==> src/rtl/control_unit_pkg.sv <==
// Shared types and constants for the instruction-sequencing control unit.
package control_unit_pkg;

  typedef enum logic [3:0] {
    IDLE, T0, T1, T2, T3, T4, T5, T6, HALT
  } state_e;

  typedef enum logic [2:0] {
    CLS_ALU, CLS_MULDIV, CLS_NOP, CLS_HALT, CLS_ILLEGAL
  } op_class_e;

  localparam logic [4:0] OP_ADD  = 5'b00000;
  localparam logic [4:0] OP_SUB  = 5'b00001;
  localparam logic [4:0] OP_AND  = 5'b00010;
  localparam logic [4:0] OP_OR   = 5'b00011;
  localparam logic [4:0] OP_SHR  = 5'b00100;
  localparam logic [4:0] OP_ROR  = 5'b00101;
  localparam logic [4:0] OP_ROL  = 5'b00110;
  localparam logic [4:0] OP_SHL  = 5'b00111;
  localparam logic [4:0] OP_SHRA = 5'b01000;
  localparam logic [4:0] OP_MUL  = 5'b01111;
  localparam logic [4:0] OP_DIV  = 5'b10000;
  localparam logic [4:0] OP_NOP  = 5'b11001;
  localparam logic [4:0] OP_HALT = 5'b11010;

  localparam logic [4:0] ALU_INC_PC = 5'b11111;

  function automatic op_class_e op_class(input logic [4:0] op);
    case (op)
      OP_ADD, OP_SUB, OP_AND, OP_OR, OP_SHR,
      OP_ROR, OP_ROL, OP_SHL, OP_SHRA:     return CLS_ALU;
      OP_MUL, OP_DIV:                      return CLS_MULDIV;
      OP_NOP:                              return CLS_NOP;
      OP_HALT:                             return CLS_HALT;
      default:                             return CLS_ILLEGAL;
    endcase
  endfunction

  // ALU_CODE table: opcode -> ALU operation select
  function automatic logic [4:0] alu_code(input logic [4:0] op);
    case (op)
      OP_ADD:  return 5'b00011;
      OP_SUB:  return 5'b00100;
      OP_AND:  return 5'b00101;
      OP_OR:   return 5'b00110;
      OP_SHR:  return 5'b00111;
      OP_ROR:  return 5'b01000;
      OP_ROL:  return 5'b01001;
      OP_SHL:  return 5'b01010;
      OP_SHRA: return 5'b01011;
      OP_MUL:  return 5'b01111;
      OP_DIV:  return 5'b10000;
      default: return 5'b00000;
    endcase
  endfunction

endpackage

==> src/rtl/control_unit_reg_decoder.sv <==
// 4-bit register field to one-hot 16-bit select; all zero when disabled.
module reg_decoder (
  input  logic [3:0]  sel_i,
  input  logic        en_i,
  output logic [15:0] onehot_o
);

  assign onehot_o = en_i ? (16'h0001 << sel_i) : 16'h0000;

endmodule

==> src/rtl/control_unit.sv <==
// Fetch/execute sequencer driving datapath strobes from the current state.
// state | meaning
// IDLE  | waiting for run
// T0    | PC to MAR, Z <= PC+1
// T1    | PC <= Z, memory read, wait for mem_ready
// T2    | MDR to IR
// T3    | Y <= R[Rb], opcode dispatch
// T4    | Z <= Y op R[Rc]
// T5    | R[Ra] or LO <= ZLO
// T6    | HI <= ZHI
// HALT  | stopped until clr
module control_unit
  import control_unit_pkg::*;
(
  input  logic        clk,
  input  logic        clr,
  input  logic        run,
  input  logic        mem_ready,
  input  logic [31:0] ir,
  output logic        Pout,
  output logic        MARen,
  output logic        Pen,
  output logic        Read,
  output logic        MDRen,
  output logic        MDROut,
  output logic        IRen,
  output logic        Yen,
  output logic        ZLOen,
  output logic        ZHIen,
  output logic        ZLOout,
  output logic        ZHIout,
  output logic        HIen,
  output logic        LOen,
  output logic [15:0] Rout,
  output logic [15:0] Ren,
  output logic [4:0]  alu_control,
  output logic        halted,
  output logic        illegal
);

  state_e     state_q, state_d;
  logic [4:0] alu_q, alu_d;
  op_class_e  cls;
  logic       is_exec;
  logic       rout_en, ren_en;
  logic [3:0] rout_sel;
  logic       ir_unused;

  assign cls       = op_class(ir[31:27]);
  assign is_exec   = (cls == CLS_ALU) || (cls == CLS_MULDIV);
  assign ir_unused = ^ir[14:0];

  always_comb begin
    state_d = state_q;
    alu_d   = alu_q;
    case (state_q)
      IDLE: if (run) begin
        state_d = T0;
        alu_d   = ALU_INC_PC;
      end
      T0:   state_d = T1;
      T1:   if (mem_ready) state_d = T2;
      T2:   state_d = T3;
      T3: begin
        if (is_exec) begin
          state_d = T4;
          alu_d   = alu_code(ir[31:27]);
        end else if (cls == CLS_HALT) begin
          state_d = HALT;
        end else begin
          state_d = IDLE;
        end
      end
      T4:   state_d = T5;
      T5:   state_d = (cls == CLS_MULDIV) ? T6 : IDLE;
      T6:   state_d = IDLE;
      HALT: state_d = HALT;
      default: state_d = IDLE;
    endcase
  end

  // alu_control is registered on entry to T0/T4 so it holds between them
  always_ff @(posedge clk or posedge clr) begin
    if (clr) begin
      state_q <= IDLE;
      alu_q   <= 5'b00000;
    end else begin
      state_q <= state_d;
      alu_q   <= alu_d;
    end
  end

  always_comb begin
    Pout = 1'b0; MARen = 1'b0; Pen = 1'b0; Read = 1'b0; MDRen = 1'b0;
    MDROut = 1'b0; IRen = 1'b0; Yen = 1'b0; ZLOen = 1'b0; ZHIen = 1'b0;
    ZLOout = 1'b0; ZHIout = 1'b0; HIen = 1'b0; LOen = 1'b0;
    halted = 1'b0; illegal = 1'b0;
    rout_en = 1'b0; rout_sel = 4'd0; ren_en = 1'b0;
    case (state_q)
      T0: begin Pout = 1'b1; MARen = 1'b1; ZLOen = 1'b1; end
      T1: begin
        ZLOout = 1'b1; Read = 1'b1; MDRen = 1'b1;
        Pen    = mem_ready;
      end
      T2: begin MDROut = 1'b1; IRen = 1'b1; end
      T3: begin
        rout_en  = is_exec;
        rout_sel = ir[22:19];
        Yen      = is_exec;
        illegal  = (cls == CLS_ILLEGAL);
      end
      T4: begin
        rout_en  = 1'b1;
        rout_sel = ir[18:15];
        ZLOen    = 1'b1;
        ZHIen    = (cls == CLS_MULDIV);
      end
      T5: begin
        ZLOout = 1'b1;
        LOen   = (cls == CLS_MULDIV);
        ren_en = (cls != CLS_MULDIV);
      end
      T6:   begin ZHIout = 1'b1; HIen = 1'b1; end
      HALT: halted = 1'b1;
      default: ;
    endcase
  end

  assign alu_control = alu_q;

  reg_decoder u_rout_dec (
    .sel_i    (rout_sel),
    .en_i     (rout_en),
    .onehot_o (Rout)
  );

  reg_decoder u_ren_dec (
    .sel_i    (ir[26:23]),
    .en_i     (ren_en),
    .onehot_o (Ren)
  );

endmodule
==> config.mk <==
export PLATFORM = asap7
export DESIGN_NAME = control_unit
export DESIGN_NICKNAME = d
export VERILOG_FILES = /design/src/rtl/control_unit_pkg.sv /design/src/rtl/control_unit_reg_decoder.sv /design/src/rtl/control_unit.sv
export SDC_FILE = /design/constraint.sdc
export NUM_CORES = 1
export LEC_CHECK = 0
export BUFFER_PORTS_ARGS = -buffer_cell BUFx2_ASAP7_75t_R
export CAP_MARGIN = 20
export CELL_PAD_IN_SITES_DETAIL_PLACEMENT = 1
export CELL_PAD_IN_SITES_GLOBAL_PLACEMENT = 2
export CORE_UTILIZATION = 27
export CORNER = TC
export DETAILED_ROUTE_END_ITERATION = 8
export PLACE_DENSITY = 0.95
export SLEW_MARGIN = 10
export SYNTH_ARGS = -nofsm -noshare
export SYNTH_HDL_FRONTEND = slang
export SYNTH_SLANG_ARGS = --single-unit
==> constraint.sdc <==
# times in ps, capacitances in fF
create_clock -name clk -period 450 [get_ports clk]
set_input_delay 22.5 -clock clk [delete_from_list [all_inputs] [get_ports clk]]
set_output_delay 22.5 -clock clk [all_outputs]
set_load 1 [all_outputs]
==> results.py, run 1 <==
metrics = {
    "status": {
        "status": "completed",
    },
    "sta": {
        "fin_crit_ps": 354,
        "setup_viol": 0,
        "worst_pin_slew_ps": 96.9,
        "fin_worst_skew_ps": 3.02,
        "hold_viol_final": 0,
        "maxSlewHeadroom_pct": 69.7,
        "slew_viol_final": 0,
        "tns_ps": 0,
        "max_freq_mhz": 2830,
        "rsz0062_at_grt": "no",
        "period_share_pct": 78.6,
    },
    "worst_setup_path": {
        "worstPathCellList": "INVx1 > AO21x1 > NAND2x1 > AND2x2 > AND4x1 > BUFx2",
        "critical_path_class": "reg -> out",
        "arrival_ps": 331,
        "end_kind": "output pin",
        "r2r_slack_ps": 171,
        "cp_slowest_cell": "DFFASRHQNx1",
        "required_ps": 428,
        "slowest_delay_ps": 98,
        "path_buf_inv": 2,
        "cp_top_family": "flip-flops",
        "start_kind": "flop",
        "cp_max_fo": 13,
    },
    "worst_hold_path": {
        "worstHoldPathType": "in -> reg",
    },
    "synthesis": {
        "ys_seq_area_share_pct": 17.9,
        "synth_cells": 177,
        "yosysWarnings": 1,
        "synth.avg_cell_area_um2": 0.108,
        "synth_cell_types": 33,
        "ys_ff_latch": 9,
        "netlist_area_um2": 19.1,
    },
    "place": {
        "io_buffers": 73,
        "placedCellCount": 303,
        "place_hpwl_um": 432,
        "gp_congestion": 0.531,
    },
    "global_route": {
        "track_usage_pct": 5.73,
        "grt_max_degree": 14,
        "grt_pass1_wl_um": 832,
        "overflow": 0,
        "grt_pass1_vias": 1815,
    },
    "die": {
        "ioPinCount": 89,
        "row_count": 30,
        "floorplan.initialDensity_pct": 28.1,
        "die_w_um": 10.4,
        "die_h_um": 10.4,
        "core_area_um2": 67.8,
        "die_area_um2": 108,
    },
    "layout": {
        "fin_util_pct": 37.3,
        "nNetsFinal": 285,
        "stdcell_count": 308,
        "n_antenna_cell": 0,
        "area_delta_synth_final_pct": 32.5,
        "nFillCells": 487,
        "drive_above_1_share_pct": 53.6,
    },
    "power_and_ir_drop": {
        "vdd_drop_max_mv": 1.56,
        "p_leak_nw": 23.6,
        "cellPowerDensity_nw_per_um2": 7180,
    },
    "route": {
        "drc": 0,
        "first_pass_iters": 2,
        "ant_nets": 0,
        "drt-vias-per-instance": 5.85,
        "num_vias": 1803,
        "dr.first_iter.drc_count": 68,
        "avgRoutedWirePerCell_um": 1.63,
        "finalWirelength_um": 502,
    },
    "clock_network": {
        "h-tree-depth": 1,
        "cts-buffers-inserted": 3,
        "insertion_delay_ps": 39,
        "clk_pin_slew_ps": 18,
        "root_buffer": "BUFx2",
        "cts_num_sinks": 9,
        "cts_buffer_depth": 2,
        "cts_tree": "built",
    },
    "flow_run": {
        "drv_cap": 0,
    },
}
-- cells by family after synthesis --
logic type	share of synthesized area, %
AND/OR/NAND/NOR	46.3
buffers and inverters	13.5
AO/OA/AOI/OAI	20.6
flip-flops	17.9
XOR/XNOR	0.841
adder cells (fa/ha/maj)	0.688
other	0.229
-- area by class of cell --
type / instances / area (µm²) / share of cell area, %
tie cells: 9 / 0.394 / 1.56
multi-input cells: 131 / 13.0 / 51.6
inverters: 21 / 0.977 / 3.87
flip-flops and latches: 9 / 3.41 / 13.5
clock buffers: 4 / 0.292 / 1.15
well taps: 60 / 1.75 / 6.92
repair buffers: 74 / 5.39 / 21.4
-- power by group --
group          switching, mW  internal (mW)  total, mW
Combinational         0.0600         0.0548      0.115
Sequential            0.0132         0.0364     0.0497
Clock                0.00802        0.00897     0.0170
-- worst min-delay path, stage by stage --
cell and delay [ps]:
BUFx2 17, OAI21x1 13, AOI21x1 8
-- stage by stage --
stage / cell area [µm²] / power, mW / setup WS (ps) / hold slack, ps
2_1_floorplan: 19.4 / 0.139 / 186 / 20.1
3_3_place_gp: 24.9 / 0.165 / 145 / 40.2
3_5_place_dp: 24.9 / 0.166 / 143 / 41.0
4_1_cts: 25.3 / 0.183 / 97.4 / 8.18
5_1_grt: 25.3 / 0.191 / 81.4 / 7.19
6_report: 25.3 / 0.181 / 96.3 / 6.98
-- Yosys cell counts --
master | number | area [µm²]
AND2x2 | 30 | 2.62
AND3x1 | 29 | 2.54
AND4x1 | 8 | 0.816
AND5x1 | 5 | 0.583
AO21x1 | 8 | 0.700
AO22x1 | 2 | 0.262
AOI21x1 | 6 | 0.700
BUFx12f | 2 | 0.525
BUFx2 | 9 | 0.656
BUFx3 | 2 | 0.175
BUFx4f | 2 | 0.233
DFFASRHQNx1 | 9 | 3.41
INVx1 | 19 | 0.831
INVx2 | 1 | 0.0583
INVx4 | 1 | 0.0875
MAJx2 | 1 | 0.131
NAND2x1 | 5 | 0.437
NOR2x1 | 5 | 0.437
NOR2x2 | 2 | 0.292
NOR3x1 | 1 | 0.160
OA211x2 | 6 | 0.700
OA21x2 | 6 | 0.612
OA221x2 | 1 | 0.233
OA22x2 | 1 | 0.146
OA31x2 | 1 | 0.219
OAI21x1 | 3 | 0.350
OR2x2 | 3 | 0.262
OR2x4 | 1 | 0.117
OR3x1 | 4 | 0.350
OR4x1 | 1 | 0.102
OR5x1 | 1 | 0.117
TIEHIx1 | 1 | 0.0437
XNOR2x2 | 1 | 0.160
-- flip-flops by register name (all words and copies together) (netlist names) --
register	cells
alu_control	5
state_q	4
-- final timing paths --
kind / startpoint / end / cells after the start
min in group asynchronous: clr / alu_control[4]$_DFFE_PP0P_ / 3
hold / removal: run / state_q[0]$_DFFE_PP0P_ / 3
hold reg to reg: alu_control[0]$_DFFE_PP0P_ / alu_control[0]$_DFFE_PP0P_ / 1
setup / recovery: state_q[0]$_DFFE_PP0P_ / Rout[0] / 6
max in group asynchronous: clr / state_q[2]$_DFFE_PP0P_ / 3
setup reg to reg: state_q[0]$_DFFE_PP0P_ / alu_control[2]$_DFFE_PP0P_ / 4
-- placed cells by master, fill, tap and decap left out, drive strengths merged, types with 2 or more instances in the layout --
cell       count
AO22           2
OR3            4
OA211          6
AO21           8
NOR2           7
INV           21
AND2          30
OR2            4
DFFASRHQN      9
AOI21          6
OA21           6
TIEHI          9
OAI21          3
AND3          29
BUF           78
AND5           5
NAND2          5
AND4           8
-- timing repair --
item,CTS,global route
hold endpoints to repair,9,0
resized for setup,0,0
setup buffers,0,0
hold buffers,1,0
-- layer usage --
metal | track usage, % | wire, µm
M5 | 3.19 | 45
M7 | 0 | 0
M4 | 1.26 | 34
M3 | 11.0 | 230
M6 | 0 | 0
M2 | 12.6 | 191
(Power assumes the default switching activity.)
==> run 2, diff against run 1 <==
--- a/config.mk
+++ b/config.mk
@@ -5,6 +5,7 @@
 export SDC_FILE = /design/constraint.sdc
 export NUM_CORES = 1
 export LEC_CHECK = 0
+export ABC_AREA = 1
 export BUFFER_PORTS_ARGS = -buffer_cell BUFx2_ASAP7_75t_R
 export CAP_MARGIN = 20
 export CELL_PAD_IN_SITES_DETAIL_PLACEMENT = 1
@@ -12,7 +13,7 @@
 export CORE_UTILIZATION = 27
 export CORNER = TC
 export DETAILED_ROUTE_END_ITERATION = 8
-export PLACE_DENSITY = 0.95
+export PLACE_DENSITY = 0.94
 export SLEW_MARGIN = 10
 export SYNTH_ARGS = -nofsm -noshare
 export SYNTH_HDL_FRONTEND = slang
==> constraint.sdc (replaced) <==
# times in ps, capacitances in fF
create_clock -name clk -period 360 [get_ports clk]
set_input_delay 18 -clock clk [delete_from_list [all_inputs] [get_ports clk]]
set_output_delay 18 -clock clk [all_outputs]
set_load 1 [all_outputs]
==> run 2 against run 1 <==
Clock skew fell by 0.27 ps. Power rose by 64%. Utilization fell by 0.71 points. Wire length rose by 8.6%. Combinational power rose by 79%. Critical path depth rose by 2. First-iteration DRC count fell by 74%. Area after synthesis rose by 18%. Final area rose by 17%. Flip-flop and latch count did not move. Setup slack got worse by 79 ps. Critical path type unchanged. Highest routed layer unchanged.
==> results.py, run 2 <==
metrics = {
    "flow_run": {
        "drv_cap": 0,
    },
    "place": {
        "place_area_um2": 28.9,
        "io_buffers": 73,
        "place_hpwl_um": 470,
        "place_ws_ps": 37.8,
        "gp_congestion": 0.554,
    },
    "synthesis": {
        "synth.avg_cell_area_um2": 0.114,
        "synth-compound-area-share_pct": 15.9,
        "synth.top_cell.area_share_pct": 15.2,
        "ys_ff_latch": 9,
        "ys_seq_area_share_pct": 15.2,
        "synth_cells": 198,
        "async_flop_share_pct": 100,
        "netlist_area_um2": 22.5,
        "yosysMostFrequentCell": "NOR2x1",
        "synth_common_cells": "NOR2x1, INVx1, NAND2x1",
        "synthTopCellsByArea": "DFFASRHQNx1, NOR3x1, NOR2x1",
        "synth_fa_ha_area_share_pct": 0,
        "synth_simple_gate_area_share_pct": 55.3,
        "synth_cell_types": 28,
        "synth_top_area_cell": "DFFASRHQNx1",
        "synth_comb_area_leader": "simple AND/OR/NAND/NOR gates",
        "synthFlopType": "DFFASRHQNx1",
        "synth_xor_area_share_pct": 0.778,
        "yosysWarnings": 1,
    },
    "route": {
        "m3_length_um": 241,
        "drt-vias-per-instance": 5.44,
        "num_vias": 1844,
        "routed.top_layer": "M5",
        "ant_nets": 0,
        "first_pass_iters": 2,
        "drc": 0,
        "route.m4.wl_um": 80,
        "m2_length_um": 205,
        "avgRoutedWirePerCell_um": 1.61,
        "finalWirelength_um": 545,
        "dr.first_iter.drc_count": 18,
    },
    "layout": {
        "nNetsFinal": 310,
        "nFillCells": 553,
        "multiInputGateArea_um2": 16.2,
        "seqCellArea_um2": 3.41,
        "area_delta_synth_final_pct": 31.4,
        "n_antenna_cell": 0,
        "drive_above_1_share_pct": 38.1,
        "layout_common_cells": "BUFx2, NOR2x1, INVx1",
        "final_area_um2": 29.6,
        "largest_register_ff_count": 5,
        "final_common_cell": "BUFx2",
    },
    "sta": {
        "tns_ps": 0,
        "period_share_pct": 95.1,
        "fin_crit_ps": 342,
        "fin_worst_skew_ps": 2.74,
        "fin_ws_ps": 17.8,
        "max_freq_mhz": 2920,
        "worst_pin_slew_ps": 121,
        "slew_viol_final": 0,
        "rsz0062_at_grt": "no",
        "hold_viol_final": 0,
        "setup_viol": 0,
        "maxSlewHeadroom_pct": 62.0,
    },
    "die": {
        "die_w_um": 11.1,
        "floorplan.initialDensity_pct": 27.8,
        "core_area_um2": 80.8,
        "row_count": 33,
        "die_h_um": 11.1,
        "ioPinCount": 89,
        "die_area_um2": 124,
    },
    "power_and_ir_drop": {
        "cellPowerDensity_nw_per_um2": 10100,
        "vdd_drop_max_mv": 2.53,
        "p_leak_nw": 23.9,
    },
    "worst_hold_path": {
        "worstHoldPathType": "in -> async",
    },
    "worst_setup_path": {
        "cp_max_fo": 10,
        "reg2reg_from": "state_q[3]$_DFFE_PP0P_",
        "end_kind": "output pin",
        "rr_worst_depth": 6,
        "arrival_ps": 324,
        "start_kind": "flop",
        "r2r_slack_ps": 87,
        "r2r-end": "alu_control[3]$_DFFE_PP0P_",
        "critical_path_class": "reg -> out",
        "required_ps": 342,
    },
    "global_route": {
        "track_usage_pct": 5.51,
        "overflow": 0,
        "grt_pass1_wl_um": 901,
        "grt_max_degree": 17,
        "grt_pass1_vias": 1896,
    },
    "clock_network": {
        "root_buffer": "BUFx2",
        "clk_pin_slew_ps": 21,
        "cts_num_sinks": 9,
        "h-tree-depth": 1,
        "cts-buffers-inserted": 3,
        "insertion_delay_ps": 40,
        "cts_tree": "built",
        "cts_buffer_depth": 2,
    },
    "status": {
        "status": "completed",
    },
}
-- run 2: cell types whose count changed after synthesis, moves of 7 or more --
cell / change
AND2x2: -25
NOR3x1: +16
NAND3x1: +7
NAND2x1: +16
AND3x1: -12
NOR2x1: +23
AND4x1: -8
OAI21x1: +14
-- run 2: kinds of logic (layout without fill, tap and decap cells) --
group                  after synthesis  after routing
AO/OA/AOI/OAI                       31             31
buffers and inverters               43            110
flip-flops                           9              9
other                                1              9
AND/OR/NAND/NOR                    113            113
XOR/XNOR                             1              1
-- run 2: metal layers --
metal	GRT usage, %	vias to the layer above
M6	0	0
M3	10.2	96
M7	0	-
M4	3.69	19
M2	11.3	955
M5	1.73	0
M1	-	774
-- run 2: how the worst max path moves through the flow --
stage	to	slack, ps	from	depth (start not counted)
floorplan	Rout[0]	76	state_q[3]$_DFFE_PP0P_	9
global placement	Rout[4]	41	state_q[2]$_DFFE_PP0P_	7
detailed placement	Rout[15]	38	state_q[2]$_DFFE_PP0P_	7
CTS	Rout[15]	6	state_q[2]$_DFFE_PP0P_	7
global route	Rout[0]	0.1	state_q[2]$_DFFE_PP0P_	8
finish	Rout[2]	18	state_q[0]$_DFFE_PP0P_	8
-- run 2: through the flow --
step	utilization [%]	total power, mW	instances	hold WS [ps]
after floorplan	-	0.230	206	15.6
after global placement	35.7	0.266	333	37.3
after detailed placement	35.7	0.269	333	38.6
after CTS	36.4	0.301	338	7.57
after global routing	36.6	0.313	339	8.35
final	36.6	0.298	339	8.11
-- run 2: final cells by class --
type	instances	area share, %
multi-input combinational	145	54.9
timing repair buffer	77	19.3
sequential	9	11.5
tap	66	6.51
inverter	29	4.98
clock buffer	4	1.43
tie	9	1.33
-- run 2: critical path: stages (launching register included) --
cell         delay [ps]
DFFASRHQNx1          80
AND2x4               36
NAND2x2              22
INVx6                17
NAND2x2              16
AOI21x1              16
OAI21x1              48
NOR2x1               20
BUFx2                24
-- run 2: repair_timing --
action,4_1_cts,5_1_grt
hold buffers,1,0
endpoints found under the setup margin,8,8
setup buffers,0,1
resized for setup,1,1
pin swaps,0,1
hold endpoints to repair,9,0
-- run 2: report_power, final --
part	internal [mW]	switching (mW)
logic	0.0818	0.124
clock network	0.0201	0.0114
registers	0.0494	0.0106
total	0.151	0.146
==> run 3, diff against run 2 <==
==> constraint.sdc (replaced) <==
# times in ps, capacitances in fF
create_clock -name clk -period 340 [get_ports clk]
set_input_delay 17 -clock clk [delete_from_list [all_inputs] [get_ports clk]]
set_output_delay 17 -clock clk [all_outputs]
set_load 1 [all_outputs]
==> run 3 against run 2 <==
Via count grew 4.1%. Register-to-register slack worse by 31 ps. Power grew 12%. Count of clock-buffer cells in the layout stayed put. Critical path depth fell by 1. First-iteration DRC count increased by 61%. Final cell count grew 2.4%.
==> results.py, run 3 (same netlist as run 2, synthesis figures left out) <==
metrics = {
    "worst_setup_path": {
        "critical_path_class": "reg -> out",
        "worstPathCellList": "NOR2x2 > AND3x4 > AOI21x1 > NOR2x1 > NAND2x1 > NOR2x1 > BUFx2",
        "cp_max_fo": 8,
        "r2r_slack_ps": 56,
        "reg2reg_from": "state_q[0]$_DFFE_PP0P_",
        "slowest_delay_ps": 74,
        "crit_end": "Rout[2]",
        "end_kind": "output pin",
        "rr_worst_depth": 6,
        "required_ps": 323,
        "r2r-end": "alu_control[0]$_DFFE_PP0P_",
        "cp-startpoint": "state_q[2]$_DFFE_PP0P_",
        "cpMostUsedCell": "NOR2x1",
        "start_kind": "flop",
        "arrival_ps": 309,
        "cp_slowest_cell": "DFFASRHQNx1",
    },
    "power_and_ir_drop": {
        "total_power_uw": 332,
        "p_leak_nw": 25.8,
        "cellPowerDensity_nw_per_um2": 10900,
        "vdd_drop_max_mv": 2.99,
    },
    "clock_network": {
        "cts-buffers-inserted": 3,
        "cts_buffer_depth": 2,
        "h-tree-depth": 1,
        "root_buffer": "BUFx2",
        "clk_pin_slew_ps": 21,
        "insertion_delay_ps": 40,
        "cts_num_sinks": 9,
        "cts_tree": "built",
    },
    "route": {
        "drt-vias-per-instance": 5.53,
        "drc": 0,
        "m2_length_um": 209,
        "m3_length_um": 240,
        "route.m4.wl_um": 77,
        "first_pass_iters": 2,
        "finalWirelength_um": 543,
        "ant_nets": 0,
        "dr.first_iter.drc_count": 29,
        "num_vias": 1919,
        "avgRoutedWirePerCell_um": 1.56,
    },
    "die": {
        "ioPinCount": 89,
        "floorplan.initialDensity_pct": 27.8,
        "row_count": 33,
        "die_h_um": 11.1,
        "die_w_um": 11.1,
        "die_area_um2": 124,
        "core_area_um2": 80.8,
    },
    "global_route": {
        "grt-busiest-layer": "M2",
        "gr-usage-m2_pct": 11.7,
        "grt_max_degree": 17,
        "grt_pass1_wl_um": 880,
        "grtUsagem3_pct": 9.92,
        "grt_util_m4_pct": 3.14,
        "overflow": 0,
        "grt_pass1_vias": 1881,
        "track_usage_pct": 5.38,
    },
    "place": {
        "place_area_um2": 28.9,
        "gp_congestion": 0.554,
        "placedCellCount": 333,
        "io_buffers": 73,
        "place_hpwl_um": 467,
        "place_ws_ps": 20.6,
    },
    "layout": {
        "stdcell_count": 347,
        "nFillCells": 550,
        "area_delta_synth_final_pct": 35.5,
        "final_area_um2": 30.5,
        "largest_register_ff_count": 5,
        "n_antenna_cell": 0,
        "nNetsFinal": 318,
        "final_common_cell": "BUFx2",
        "layout_common_cells": "BUFx2, NOR2x1, INVx1, NAND2x1",
        "fin_util_pct": 37.7,
        "drive_above_1_share_pct": 40.2,
    },
    "worst_hold_path": {
        "worstHoldPathType": "in -> async",
    },
    "sta": {
        "period_share_pct": 95.9,
        "maxSlewHeadroom_pct": 61.6,
        "fin_crit_ps": 326,
        "worst_pin_slew_ps": 123,
        "setup_viol": 0,
        "tns_ps": 0,
        "hold_viol_final": 0,
        "fin_worst_skew_ps": 3.02,
        "rsz0062_at_grt": "no",
        "fin_ws_ps": 14.1,
        "max_freq_mhz": 3070,
        "slew_viol_final": 0,
        "fin_hold_ws_ps": 5.89,
    },
    "status": {
        "status": "completed",
    },
    "flow_run": {
        "drv_cap": 0,
    },
}
==> run 3: worst min-delay path by stage <==
stage	startpoint	cells after the start	endpoint
after floorplan	clr	1	alu_control[0]$_DFFE_PP0P_
after global placement	clr	2	alu_control[1]$_DFFE_PP0P_
after detailed placement	clr	2	alu_control[1]$_DFFE_PP0P_
after CTS	clr	3	alu_control[3]$_DFFE_PP0P_
after global routing	clr	3	alu_control[3]$_DFFE_PP0P_
final	clr	3	alu_control[3]$_DFFE_PP0P_
==> run 3: where the power goes <==
group	leakage [nW]	switching [mW]	total (mW)	internal, mW
logic	23.8	0.136	0.235	0.0990
registers	1.55	0.0114	0.0637	0.0523
clock network	0.512	0.0121	0.0334	0.0213
==> run 3: worst max-delay path: cells and delay by family, from the launching register on <==
family / cells / cell delay (ps)
simple gates: 5 / 139
compound gates: 1 / 32
buf+inv: 1 / 21
flops: 1 / 74
==> run 3: layout make-up <==
cell class | instances | area, µm² | area share (%)
tap | 66 | 1.92 | 6.31
multi-input combinational | 145 | 16.3 | 53.5
clock buffer | 4 | 0.423 | 1.39
inverter | 29 | 1.49 | 4.88
timing repair buffer | 85 | 6.53 | 21.4
sequential | 9 | 3.41 | 11.2
tie | 9 | 0.394 | 1.29
==> run 3: layer usage <==
layer / up-vias / part of all wire, %
M6: 0 / 0
M5: 0 / 2.8
M3: 104 / 44
M2: 1006 / 38
M7: - / 0
M1: 790 / -
M4: 19 / 14
==> run 3: timing repair <==
item                       CTS  global route
setup endpoints to repair   16            16
pin swaps                    2             2
gates resized for setup      2             2
hold buffers                 1             0
setup buffers                2             7
hold endpoints to repair     9             0
